## src/rtl/alu_arbiter.sv

```systemverilog
// -----------------------------------------------------------------------------
// alu_arbiter
//
// Shares one combinational 2-bit ALU between two requesters. Each requester
// presents (a, b, sel) with a valid/ready handshake. The arbiter grants one
// requester at a time, captures its operation, runs it through the ALU, and
// returns the 4-bit result with the requester ID on one shared response
// channel. Only one operation is in flight at any time.
//
// Sequence per operation: IDLE (accept) -> EXEC (ALU result registered)
// -> RESP (held until rsp_ready).
//
// Ties in IDLE go to the requester that did not own the last completed
// response, so two continuously valid requesters alternate strictly.
//
// Ports
//   clk                      system clock, rising edge
//   rst                      synchronous, active-high reset
//   req_valid_<n>            requester n has an operation pending
//   req_a_<n>, req_b_<n>     requester n operands (2 bits each)
//   req_sel_<n>              requester n opcode:
//                              0 NOT A, 1 NAND(A,B), 2 A+B, 3 A*B
//   req_ready_<n>            requester n accepted this cycle (combinational)
//   rsp_valid                response held on rsp_id / rsp_y
//   rsp_id                   requester that owns the response
//   rsp_y                    4-bit ALU result, zero-extended
//   rsp_ready                consumer accepts the response
//
// Optional feature (define ALU_ARB_STATS_EN):
//   stat_cnt_0, stat_cnt_1   8-bit wrapping counts of completed responses
//                            per requester, cleared by rst
// -----------------------------------------------------------------------------
module alu_arbiter (
  input  logic       clk,
  input  logic       rst,
  input  logic       req_valid_0,
  input  logic [1:0] req_a_0,
  input  logic [1:0] req_b_0,
  input  logic [1:0] req_sel_0,
  output logic       req_ready_0,
  input  logic       req_valid_1,
  input  logic [1:0] req_a_1,
  input  logic [1:0] req_b_1,
  input  logic [1:0] req_sel_1,
  output logic       req_ready_1,
  output logic       rsp_valid,
  output logic       rsp_id,
  output logic [3:0] rsp_y,
  input  logic       rsp_ready
`ifdef ALU_ARB_STATS_EN
  ,
  output logic [7:0] stat_cnt_0,
  output logic [7:0] stat_cnt_1
`endif
);

  typedef enum logic [1:0] {
    IDLE = 2'd0,
    EXEC = 2'd1,
    RESP = 2'd2
  } state_t;

  state_t     state;
  state_t     state_nxt;

  // Owner of the last completed response; resets to 1 so requester 0 wins
  // the first tie.
  logic       last;

  logic [1:0] cap_a;
  logic [1:0] cap_b;
  logic [1:0] cap_sel;
  logic       cap_id;

  logic       grant_0;
  logic       grant_1;
  logic       rsp_hs;
  logic [3:0] alu_y;

  // ---------------------------------------------------------------------------
  // The shared ALU: purely combinational, result always 4 bits with unused
  // upper bits zero. Widest result is 3*3 = 9, so nothing overflows.
  // ---------------------------------------------------------------------------
  function automatic logic [3:0] alu(input logic [1:0] a,
                                     input logic [1:0] b,
                                     input logic [1:0] sel);
    logic [3:0] y;
    case (sel)
      2'd0:    y = {2'b00, ~a};
      2'd1:    y = {2'b00, ~(a & b)};
      2'd2:    y = {1'b0, {1'b0, a} + {1'b0, b}};
      default: y = {2'b00, a} * {2'b00, b};
    endcase
    return y;
  endfunction

  assign alu_y = alu(cap_a, cap_b, cap_sel);

  assign rsp_valid   = (state == RESP);
  assign rsp_hs      = rsp_valid && rsp_ready;
  assign req_ready_0 = grant_0;
  assign req_ready_1 = grant_1;

  // ---------------------------------------------------------------------------
  // Next-state and grant logic
  // ---------------------------------------------------------------------------
  always_comb begin
    // NOTE: every signal driven here gets a default first, so no path through
    // the case statement can leave one unassigned and infer a latch.
    state_nxt = state;
    grant_0   = 1'b0;
    grant_1   = 1'b0;

    case (state)
      IDLE: begin
        // Requester 0 wins when alone, or on a tie when requester 1 owned the
        // last response; otherwise requester 1 wins if it is valid.
        if (req_valid_0 && (!req_valid_1 || last)) begin
          grant_0 = 1'b1;
        end else if (req_valid_1) begin
          grant_1 = 1'b1;
        end
        if (grant_0 || grant_1) begin
          state_nxt = EXEC;
        end
      end
      EXEC: begin
        state_nxt = RESP;
      end
      RESP: begin
        if (rsp_hs) begin
          state_nxt = IDLE;
        end
      end
      default: begin
        state_nxt = IDLE;
      end
    endcase

    // No operation is accepted while reset is held, whatever the state.
    if (rst) begin
      grant_0 = 1'b0;
      grant_1 = 1'b0;
    end
  end

  // ---------------------------------------------------------------------------
  // State, capture and response registers
  // ---------------------------------------------------------------------------
  always_ff @(posedge clk) begin
    // NOTE: non-blocking assignments throughout, so every register here
    // samples pre-edge values regardless of statement order.
    if (rst) begin
      state   <= IDLE;
      last    <= 1'b1;
      cap_a   <= 2'd0;
      cap_b   <= 2'd0;
      cap_sel <= 2'd0;
      cap_id  <= 1'b0;
      rsp_id  <= 1'b0;
      rsp_y   <= 4'h0;
    end else begin
      state <= state_nxt;

      if (grant_0 || grant_1) begin
        cap_a   <= grant_1 ? req_a_1   : req_a_0;
        cap_b   <= grant_1 ? req_b_1   : req_b_0;
        cap_sel <= grant_1 ? req_sel_1 : req_sel_0;
        cap_id  <= grant_1;
      end

      // rsp_id / rsp_y are only loaded in EXEC, so they stay constant for
      // the whole of RESP however long the consumer stalls.
      if (state == EXEC) begin
        rsp_y  <= alu_y;
        rsp_id <= cap_id;
      end

      if (rsp_hs) begin
        last <= rsp_id;
      end
    end
  end

`ifdef ALU_ARB_STATS_EN
  // ---------------------------------------------------------------------------
  // Per-requester completion counters, wrapping at 255 -> 0
  // ---------------------------------------------------------------------------
  always_ff @(posedge clk) begin
    if (rst) begin
      stat_cnt_0 <= 8'd0;
      stat_cnt_1 <= 8'd0;
    end else if (rsp_hs) begin
      if (rsp_id) begin
        stat_cnt_1 <= stat_cnt_1 + 8'd1;
      end else begin
        stat_cnt_0 <= stat_cnt_0 + 8'd1;
      end
    end
  end
`endif

endmodule

```

## config.mk

```make
export PLATFORM = asap7
export DESIGN_NAME = alu_arbiter
export DESIGN_NICKNAME = d
export VERILOG_FILES = /design/src/rtl/alu_arbiter.sv
export SDC_FILE = /design/constraint.sdc
export NUM_CORES = 1
export LEC_CHECK = 0
export ABC_AREA = 1
export ABC_CLOCK_PERIOD_IN_PS = 250
export BUFFER_PORTS_ARGS = -buffer_cell BUFx2_ASAP7_75t_R
export CORE_MARGIN = 2.5
export CORE_UTILIZATION = 34
export CORNER = TC
export CTS_CLUSTER_DIAMETER = 15
export DETAILED_ROUTE_END_ITERATION = 10
export PLACE_DENSITY = 0.51
export SLEW_MARGIN = 20
export SYNTH_ARGS = -nofsm -noshare
export SYNTH_HDL_FRONTEND = slang
export SYNTH_SLANG_ARGS = --single-unit
```

## constraint.sdc

```tcl
# times in ps, capacitances in fF
create_clock -name clk -period 250 [get_ports clk]
set_input_delay 12.5 -clock clk [delete_from_list [all_inputs] [get_ports clk]]
set_output_delay 12.5 -clock clk [all_outputs]
set_load 2 [all_outputs]
```

==> results.yml, run 1 <==
outcome:
  outcome: "finished clean"
global_routing:
  grt_util_m4_pct: 1.64
  grt_overflow: 0
  track_usage_pct: 2.66
  grt_pass1_vias: 1074
  grt_pass1_wl_um: 470
  grtUsagem2_pct: 5.06
  grt_max_degree: 13
  top_usage_layer: "M2"
  use_m3_pct: 4.88
min_path:
  hold_start: "rsp_ready"
  min_to: "last$_SDFFE_PP1P_"
  whs_path_depth: 3
  hold_path_class: "input port to flop"
die:
  fp.dieW_um: 11.7
  row_count: 24
  start_util_pct: 35.6
  fp.dieH_um: 11.7
  core_um2: 43.0
  io_pins: 25
  die_area_um2: 137
routing:
  ant_nets: 0
  drt-total-wl_um: 286
  wl_per_cell_um: 1.28
  drc: 0
  drtIter0Drc: 21
  wl_m2_um: 116
  vias: 1076
  routed_via_density: 4.83
  route.m4.wl_um: 30
  firstDrtPassIters: 4
  dr_wl_m3_um: 122
yosys:
  avgSynthCellArea_um2: 0.116
  yosysSeqAreaShare_pct: 28.5
  syn_inst: 132
  yosys_warnings: 1
  ys_ff_latch: 15
  synth.distinct_cells: 23
  syn_area_um2: 15.3
  syn-num-nets: 149
critical_path:
  startpoint_type: "flop"
  path_max_fanout: 10
  r2r_end: "cap_b[1]$_SDFFE_PP0P_"
  ff2ff_path_depth: 7
  endpoint_kind: "output port"
  worstPathCellList: "AND3x2, OA211x2, BUFx2"
  ff2ff_setup_slack_ps: 28
  r2r_start: "state[1]$_SDFFE_PP0P_"
  cpPeakStageDelay_ps: 69
  cp.arrival_ps: 225
  critical_path.slowest_cell: "DFFHQNx1"
  path_class: "flop to output port"
  crit_required_ps: 238
placed_design:
  gp_congestion: 0.486
  place_hpwl_um: 248
  port-buffer-count: 24
  dpl.cell_count: 199
power:
  p_switching_w: 0.0000715
  p_leak_nw: 16.4
  pwr-share-seq_pct: 37.6
  total_power_w: 0.000237
  cell_internal_pwr_w: 0.000165
  irDropWorstVdd_v: 0.00299
  clkPwrFrac_pct: 33.3
  power.density_nw_per_um2: 11900
  switching_share_pct: 30.2
  comb_power_share_pct: 29.0
clocking:
  cts_buffers: 3
  clkLatencyLatePin_ps: 46
  clock_path_buffers: 2
  path_clk_slew_ps: 34
  cts_max_level: 1
  clock_sinks: 15
  root_buffer: "BUFx2"
  cts_tree: "built"
finish:
  stdcell_count: 223
  nets: 193
  multi_input_area_um2: 9.07
  syn2layout_area_growth_pct: 30.3
  diodes: 0
  layout-drive-gt1-share_pct: 37.1
  seqCellArea_um2: 4.37
  nFillCells: 240
sta:
  slew-limit-headroom_pct: 75.8
  drv_slew: 0
  post-route-period-util_pct: 95.1
  setup_viol: 0
  timing.fmax_mhz: 4210
  period_needed_ps: 238
  worstMarginPinSlew_ps: 77.3
  hold_viol: 0
  rsz0062_at_grt: "no"
  fin_setup_tns_ps: 0
  skew_ps: 5.17
  holdWs_ps: 2.78
job:
  max_cap_viol_count: 0
## logic make-up (layout without fill, tap and decap cells)
family / Yosys count / after routing / share of synthesized area [%]
DFF: 15 / 15 / 28.5
AOI/OAI and AO/OA: 41 / 41 / 29.2
xor gates and xnor gates: 3 / 3 / 3.14
and+or+nand+nor: 44 / 44 / 26.7
buffers and inverters: 29 / 72 / 12.4
## cell usage after synthesis
library cell	count	area, µm²
AND2x2	2	0.175
AND2x4	1	0.146
AND3x1	3	0.262
AO21x1	8	0.700
AOI21x1	13	1.52
BUFx12f	1	0.262
BUFx2	2	0.146
BUFx4f	1	0.117
BUFx6f	1	0.146
DFFHQNx1	15	4.37
INVx1	22	0.962
INVx11	1	0.190
INVx3	1	0.0729
NAND2x1	22	1.92
NAND2x2	1	0.146
NOR2x1	12	1.05
NOR2x2	1	0.146
NOR3x1	1	0.160
OA211x2	1	0.117
OA21x2	5	0.510
OAI21x1	14	1.63
OR3x1	1	0.0875
XOR2x2	3	0.481
## layout by cell type (no fill, tap or decap)
cell,count
DFFHQNx1,15
AND3x2,1
OR3x1,1
AOI21x1,13
BUFx2,45
OAI21x1,14
NAND2x1,22
OA21x2,5
AND2x2,2
NOR2x1,12
AND2x4,1
INVx1,22
AO21x1,8
INVx11,1
BUFx24,1
XOR2x2,3
NOR3x1,1
NAND2x2,1
AND3x1,2
INVx3,1
NOR2x2,1
OA211x2,1
BUFx3,2
## how the worst max path moves through the flow
stage                       startpoint               endpoint
2_1_floorplan  cap_sel[1]$_SDFFE_PP0P_  rsp_y[3]$_SDFFE_PP0P_
3_3_place_gp     state[1]$_SDFFE_PP0P_            req_ready_0
3_5_place_dp     state[1]$_SDFFE_PP0P_            req_ready_0
4_1_cts          state[1]$_SDFFE_PP0P_            req_ready_0
5_1_grt          state[1]$_SDFFE_PP0P_            req_ready_0
6_report         state[1]$_SDFFE_PP0P_            req_ready_0
## final cells by class
class | instances | share of cell area [%]
inverter | 24 | 6.14
timing repair buffer | 44 | 16.2
tap | 48 | 7.01
clock buffer | 4 | 3.29
sequential | 15 | 21.9
multi-input combinational | 88 | 45.4
## worst max-delay path, delay by kind of cell, from the launching register on
family	cells	cell delay, ps
AND/OR/NAND/NOR	1	53
flip-flops	1	69
buffers and inverters	1	22
AO/OA/AOI/OAI	1	35
## metrics by stage
step	util, %	setup WS, ps	instance area (µm²)
6_report	46.4	12.3	20.0
5_1_grt	46.4	4.10	20.0
4_1_cts	46.2	2.63	19.9
3_5_place_dp	41.4	36.9	17.8
3_3_place_gp	41.4	37.4	17.8
2_1_floorplan	-	68.4	15.3
## layer usage
layer / part of all wire (%) / vias up
M7: 0 / -
M6: 0 / 0
M5: 5.9 / 0
M4: 10 / 12
M3: 43 / 28
M2: 41 / 537
M1: - / 499
## timing repair
action / CTS / global route
setup buffers: 1 / 1
resized for setup: 1 / 0
hold buffers: 18 / 0
cloned: 0 / 0
setup endpoints to repair: 2 / 2
hold endpoints to repair: 6 / 0
pin swaps: 1 / 0
## state kept, by name, indices dropped and copies added, names as in the netlist
name / cells
rsp_id: 1
state: 2
cap_a: 2
cap_id: 1
cap_sel: 2
cap_b: 2
last: 1
rsp_y: 4
## power by group through the flow
stage	Combinational (W)	Clock, W	Sequential, W
floorplan	0.0000562	0	0.0000891
global placement	0.0000618	0	0.0000925
detailed placement	0.0000620	0	0.0000925
CTS	0.0000689	0.0000791	0.0000895
global route	0.0000729	0.0000817	0.0000898
finish	0.0000687	0.0000789	0.0000891
(Power assumes the default switching activity.)
==> run 2: changes to the inputs <==
--- a/config.mk
+++ b/config.mk
@@ -6,14 +6,14 @@
 export NUM_CORES = 1
 export LEC_CHECK = 0
 export ABC_AREA = 1
-export ABC_CLOCK_PERIOD_IN_PS = 250
+export ABC_CLOCK_PERIOD_IN_PS = 208
 export BUFFER_PORTS_ARGS = -buffer_cell BUFx2_ASAP7_75t_R
 export CORE_MARGIN = 2.5
 export CORE_UTILIZATION = 34
 export CORNER = TC
 export CTS_CLUSTER_DIAMETER = 15
 export DETAILED_ROUTE_END_ITERATION = 10
-export PLACE_DENSITY = 0.51
+export PLACE_DENSITY = 0.53
 export SLEW_MARGIN = 20
 export SYNTH_ARGS = -nofsm -noshare
 export SYNTH_HDL_FRONTEND = slang
==> constraint.sdc (replaced) <==
# times in ps, capacitances in fF
create_clock -name clk -period 208 [get_ports clk]
set_input_delay 10.4 -clock clk [delete_from_list [all_inputs] [get_ports clk]]
set_output_delay 10.4 -clock clk [all_outputs]
set_load 2 [all_outputs]
==> run 2 against run 1 <==
  * Count of clock-buffer cells in the layout unchanged
  * Setup slack worse by 11 ps
  * Non-clock buffer count up 8
  * Via count up 4.3%
  * Flip-flop and latch count unchanged
  * Clock power down 39%
  * Clock skew down 2.2 ps
  * Total power up 3.2%
  * Utilization up 1.5 points
  * Die area unchanged
  * Highest routed layer unchanged
==> results.yml, run 2 (same netlist as run 1, synthesis figures left out) <==
outcome:
  outcome: "finished clean"
placed_design:
  port-buffer-count: 24
  placed_cell_area_um2: 18.3
  place_hpwl_um: 246
  gp_congestion: 0.483
min_path:
  hold_path_class: "input port to flop"
die:
  start_util_pct: 35.6
  fp.dieH_um: 11.7
  core_um2: 43.0
  die_area_um2: 137
  io_pins: 25
  fp.dieW_um: 11.7
  row_count: 24
critical_path:
  startpoint_type: "flop"
  crit_required_ps: 198
  cp.arrival_ps: 196
  endpoint_kind: "output port"
  path_max_fanout: 3
  path_class: "flop to output port"
sta:
  skew_ps: 3.00
  timing.fmax_mhz: 4850
  hold_viol: 0
  post-route-period-util_pct: 99.2
  drv_slew: 0
  period_needed_ps: 206
  rsz0062_at_grt: "yes"
  holdWs_ps: 0.943
  setup_viol: 0
  worstMarginPinSlew_ps: 58.5
  slew-limit-headroom_pct: 81.7
finish:
  largest_reg_flops: 4
  layout-drive-gt1-share_pct: 40.4
  syn2layout_area_growth_pct: 34.5
  layout_commonest_cell: "BUFx2"
  largest-register: "rsp_y"
  layout_common_cells: "BUFx2 (43), INVx1 (22), NAND2x1 (22)"
  nets: 201
  fin_area_um2: 20.6
  diodes: 0
power:
  p_leak_nw: 17.4
  power.density_nw_per_um2: 11900
  irDropWorstVdd_v: 0.00180
routing:
  drc: 0
  firstDrtPassIters: 4
  wl_per_cell_um: 1.27
  wl_m2_um: 117
  vias: 1122
  drt-total-wl_um: 293
  dr_wl_m3_um: 125
  route.m4.wl_um: 34
  drtIter0Drc: 7
  routed_via_density: 4.86
  highest_layer: "M5"
  ant_nets: 0
global_routing:
  grt_pass1_vias: 1159
  track_usage_pct: 2.83
  grt_overflow: 0
  grt_pass1_wl_um: 509
  grt_max_degree: 13
clocking:
  cts_max_level: 1
  clkLatencyLatePin_ps: 44
  root_buffer: "BUFx2"
  path_clk_slew_ps: 28
  clock_sinks: 15
  cts_buffers: 3
  clock_path_buffers: 2
  cts_tree: "built"
job:
  max_cap_viol_count: 0
==> run 2: metal layers <==
metal	vias to the layer above	track usage (%)
M5	0	1.64
M1	515	-
M3	32	5.04
M4	13	1.75
M6	0	0
M2	562	5.54
M7	-	0
==> run 2: final timing paths <==
| kind | depth (start not counted) | endpoint | slack (ps) | from |
|---|---|---|---|---|
| max | 3 | req_ready_0 | 2 | state[0]$_SDFFE_PP0P_ |
| min | 5 | cap_a[1]$_SDFFE_PP0P_ | 0.9 | req_a_1[1] |
| max reg2reg | 6 | cap_a[1]$_SDFFE_PP0P_ | 13 | state[0]$_SDFFE_PP0P_ |
| min reg2reg | 2 | rsp_y[2]$_SDFFE_PP0P_ | 65 | rsp_y[2]$_SDFFE_PP0P_ |
==> run 2: final cells by class <==
| type | instances | area (µm²) |
|---|---|---|
| sequential | 15 | 4.37 |
| multi-input combinational | 88 | 9.23 |
| timing repair buffer | 52 | 4.10 |
| tap | 48 | 1.40 |
| inverter | 24 | 1.22 |
| fill | 249 | 22.4 |
| clock buffer | 4 | 0.292 |
==> run 2: through the flow <==
stage	total power [W]	setup slack, ps	instances	util (%)	TNS [ps]
floorplan	0.000175	26.4	132	-	0
global placement	0.000190	18.6	205	42.6	0
detailed placement	0.000190	15.9	205	42.6	0
CTS	0.000246	-0.354	230	47.6	-0.354
global route	0.000254	-6.17	231	47.9	-6.17
finish	0.000244	1.66	231	47.9	0
==> run 2: timing repair <==
| item | in CTS | in global routing |
|---|---|---|
| setup buffers | 4 | 1 |
| cloned | 0 | 0 |
| resized for setup | 6 | 1 |
| setup endpoints to repair | 2 | 3 |
| hold buffers | 17 | 0 |
| endpoints found under the hold margin | 6 | 0 |
| pin swaps | 2 | 1 |
==> run 2: power breakdown <==
group	total [W]	switching, W	internal (W)
clock network	0.0000478	0.0000282	0.0000196
registers	0.000105	0.00000710	0.0000976
logic	0.0000919	0.0000480	0.0000439
total	0.000244	0.0000832	0.000161
==> run 2: critical path: stages, from the launching register on <==
cell and delay, ps:
DFFHQNx1 63, AND3x4 32, OA211x2 37, BUFx6f 19
==> run 3: changes to the inputs <==
--- a/config.mk
+++ b/config.mk
@@ -5,7 +5,6 @@
 export SDC_FILE = /design/constraint.sdc
 export NUM_CORES = 1
 export LEC_CHECK = 0
-export ABC_AREA = 1
 export ABC_CLOCK_PERIOD_IN_PS = 208
 export BUFFER_PORTS_ARGS = -buffer_cell BUFx2_ASAP7_75t_R
 export CORE_MARGIN = 2.5
@@ -13,7 +12,7 @@
 export CORNER = TC
 export CTS_CLUSTER_DIAMETER = 15
 export DETAILED_ROUTE_END_ITERATION = 10
-export PLACE_DENSITY = 0.53
+export PLACE_DENSITY = 0.54
 export SLEW_MARGIN = 20
 export SYNTH_ARGS = -nofsm -noshare
 export SYNTH_HDL_FRONTEND = slang
==> run 3 against run 2 <==
  * The run now ends with negative setup slack unresolved
  * Clock power grew 33%
  * Non-clock buffer count grew 1
  * Critical path depth grew 1
  * Hold slack gained 0.13 ps
  * Register-to-register slack lost 14 ps
  * Largest cell class unchanged
  * Largest power group unchanged
==> results.yml, run 3 <==
outcome:
  outcome: "finished, violations left"
  violations: "negative setup slack"
critical_path:
  crit_required_ps: 198
  path_max_fanout: 3
  critical_path.slowest_cell: "DFFHQNx1"
  path_class: "flop to output port"
  endpoint_kind: "output port"
  cpPeakStageDelay_ps: 63
  worst_path_dominant_cell_family: "flip-flops"
  cp.arrival_ps: 200
  crit_buf_inv: 2
  worstPathCellList: "AND3x4, BUFx6f, AND3x1, BUFx3"
  startpoint_type: "flop"
sta:
  slew-limit-headroom_pct: 83.6
  drv_slew: 0
  setup_slack_ps: -2.42
  skew_ps: 3.29
  period_needed_ps: 210
  timing.fmax_mhz: 4750
  rsz0062_at_grt: "yes"
  holdWs_ps: 1.07
  hold_viol: 0
  post-route-period-util_pct: 101
  setup_viol: 5
  worstMarginPinSlew_ps: 52.3
yosys:
  ys_ff_latch: 15
  yosys-top-cells-area: "DFFHQNx1 (30%), AO31x2 (9.5%), AO21x1 (7.1%), NOR3x1 (6.5%), OR2x2 (4.7%)"
  synthSimpleGateAreaFrac_pct: 27.2
  avgSynthCellArea_um2: 0.131
  syn_inst: 113
  synth_compound_area_share_pct: 27.3
  synth_comb_area_leader: "compound AO/OA/AOI/OAI gates"
  ys_async_sr_fraction_pct: 0
  yosysSeqAreaShare_pct: 29.6
  yosysTopAreaCell: "DFFHQNx1"
  synthXorXnorAreaFrac_pct: 3.36
  synth-adder-area-share_pct: 0
  synth.distinct_cells: 26
  syn_area_um2: 14.8
  synthFlopType: "DFFHQNx1"
  synth_top_area_share_pct: 29.6
  synthTopCellsByCount: "DFFHQNx1 (15), INVx1 (14), AO21x1 (12), OR2x2 (8)"
  yosys_warnings: 1
  yosysMostFrequentCell: "DFFHQNx1"
  syn-num-nets: 130
clocking:
  path_clk_slew_ps: 29
  cts_tree: "built"
  clock_path_buffers: 2
  cts_buffers: 3
  clock_sinks: 15
  root_buffer: "BUFx2"
  clkLatencyLatePin_ps: 44
  cts_max_level: 1
routing:
  wl_per_cell_um: 1.48
  drt-total-wl_um: 309
  drtIter0Drc: 1
  vias: 1091
  ant_nets: 0
  drc: 0
  firstDrtPassIters: 4
  routed_via_density: 5.22
die:
  die_area_um2: 134
  fp.dieW_um: 11.6
  core_um2: 40.6
  io_pins: 25
  row_count: 23
  fp.dieH_um: 11.6
  start_util_pct: 36.4
global_routing:
  grt_overflow: 0
  grt_max_degree: 11
  grt_pass1_vias: 1054
  track_usage_pct: 2.78
  grt_pass1_wl_um: 480
finish:
  multi_input_area_um2: 9.33
  fin_area_um2: 20.9
  syn2layout_area_growth_pct: 41.5
  final_core_util_pct: 51.5
  diodes: 0
  layout_common_cells: "BUFx2 (30), BUFx3 (21), DFFHQNx1 (15)"
  layout-drive-gt1-share_pct: 60.1
  largest_reg_flops: 4
  nets: 181
  nFillCells: 211
  largest-register: "rsp_y"
  layout_commonest_cell: "BUFx2"
  seqCellArea_um2: 4.37
power:
  power.density_nw_per_um2: 12600
  switching_share_pct: 30.4
  pwr-share-seq_pct: 39.0
  clkPwrFrac_pct: 24.2
  irDropWorstVdd_v: 0.00367
  cell_internal_pwr_w: 0.000183
  p_switching_w: 0.0000799
  comb_power_share_pct: 36.7
  p_leak_nw: 19.1
placed_design:
  place_hpwl_um: 248
  gp_congestion: 0.468
  placed_cell_area_um2: 18.4
  port-buffer-count: 24
min_path:
  hold_path_class: "input port to flop"
job:
  max_cap_viol_count: 0
run 3: power groups by stage:
stage | clock network, W | registers (W) | logic [W]
floorplan | 0 | 0.000104 | 0.0000679
global placement | 0 | 0.000107 | 0.0000797
detailed placement | 0 | 0.000107 | 0.0000803
CTS | 0.0000640 | 0.000103 | 0.0000898
global route | 0.0000677 | 0.000103 | 0.000101
finish | 0.0000638 | 0.000103 | 0.0000966
run 3: metal layers:
metal,track usage (%),up-vias,routed length (µm)
M7,0,-,0
M6,0,0,0
M5,1.57,0,17
M4,2.07,14,43
M3,5.12,48,142
M2,4.97,555,105
M1,-,474,-
run 3: final cells by class:
class,instances,share of cell area [%]
Multi-Input combinational cell,74,44.7
Timing Repair Buffer,53,21.7
Sequential cell,15,20.9
Tap cell,46,6.42
Inverter,16,3.91
Clock buffer,4,2.02
Timing Repair inverter,1,0.349
run 3: worst register-to-register path, delay by kind of cell (launching register included):
family	cells	stage delay, ps
AO/OA/AOI/OAI	1	27
flip-flops	1	61
AND/OR/NAND/NOR	3	74
buffers and inverters	2	40
run 3: through the flow:
step | instances | total power [W] | setup TNS, ps | setup WS, ps
final | 209 | 0.000263 | -7.06 | -2.42
after global routing | 209 | 0.000272 | -47.9 | -10.2
after CTS | 202 | 0.000257 | -2.00 | -2.00
after detailed placement | 188 | 0.000187 | 0 | 0.968
after global placement | 188 | 0.000186 | 0 | 2.94
after floorplan | 113 | 0.000172 | -38.9 | -13.8
run 3: path summary, 6_finish.rpt:
path	from	endpoint	slack [ps]	cells past startpoint
setup reg to reg	state[1]$_SDFFE_PP0P_	cap_sel[0]$_SDFFE_PP0P_	-1	6
hold reg to reg	rsp_y[0]$_SDFFE_PP0P_	rsp_y[0]$_SDFFE_PP0P_	62	1
hold / removal	req_b_0[1]	cap_b[1]$_SDFFE_PP0P_	1	3
setup / recovery	state[1]$_SDFFE_PP0P_	req_ready_0	-2	4
run 3: kinds of logic after synthesis:
| kind of cell | count (synthesis) |
|---|---|
| AND/OR/NAND/NOR | 40 |
| buffers and inverters | 24 |
| flip-flops | 15 |
| AO/OA/AOI/OAI | 31 |
| XOR/XNOR | 3 |
run 3: timing repair:
action / CTS / global route
gates resized for setup: 6 / 5
gates cloned: 0 / 1
pin swaps: 1 / 14
setup endpoints to repair: 3 / 11
hold buffers: 2 / 3
setup buffers: 8 / 3
endpoints found under the hold margin: 5 / 3
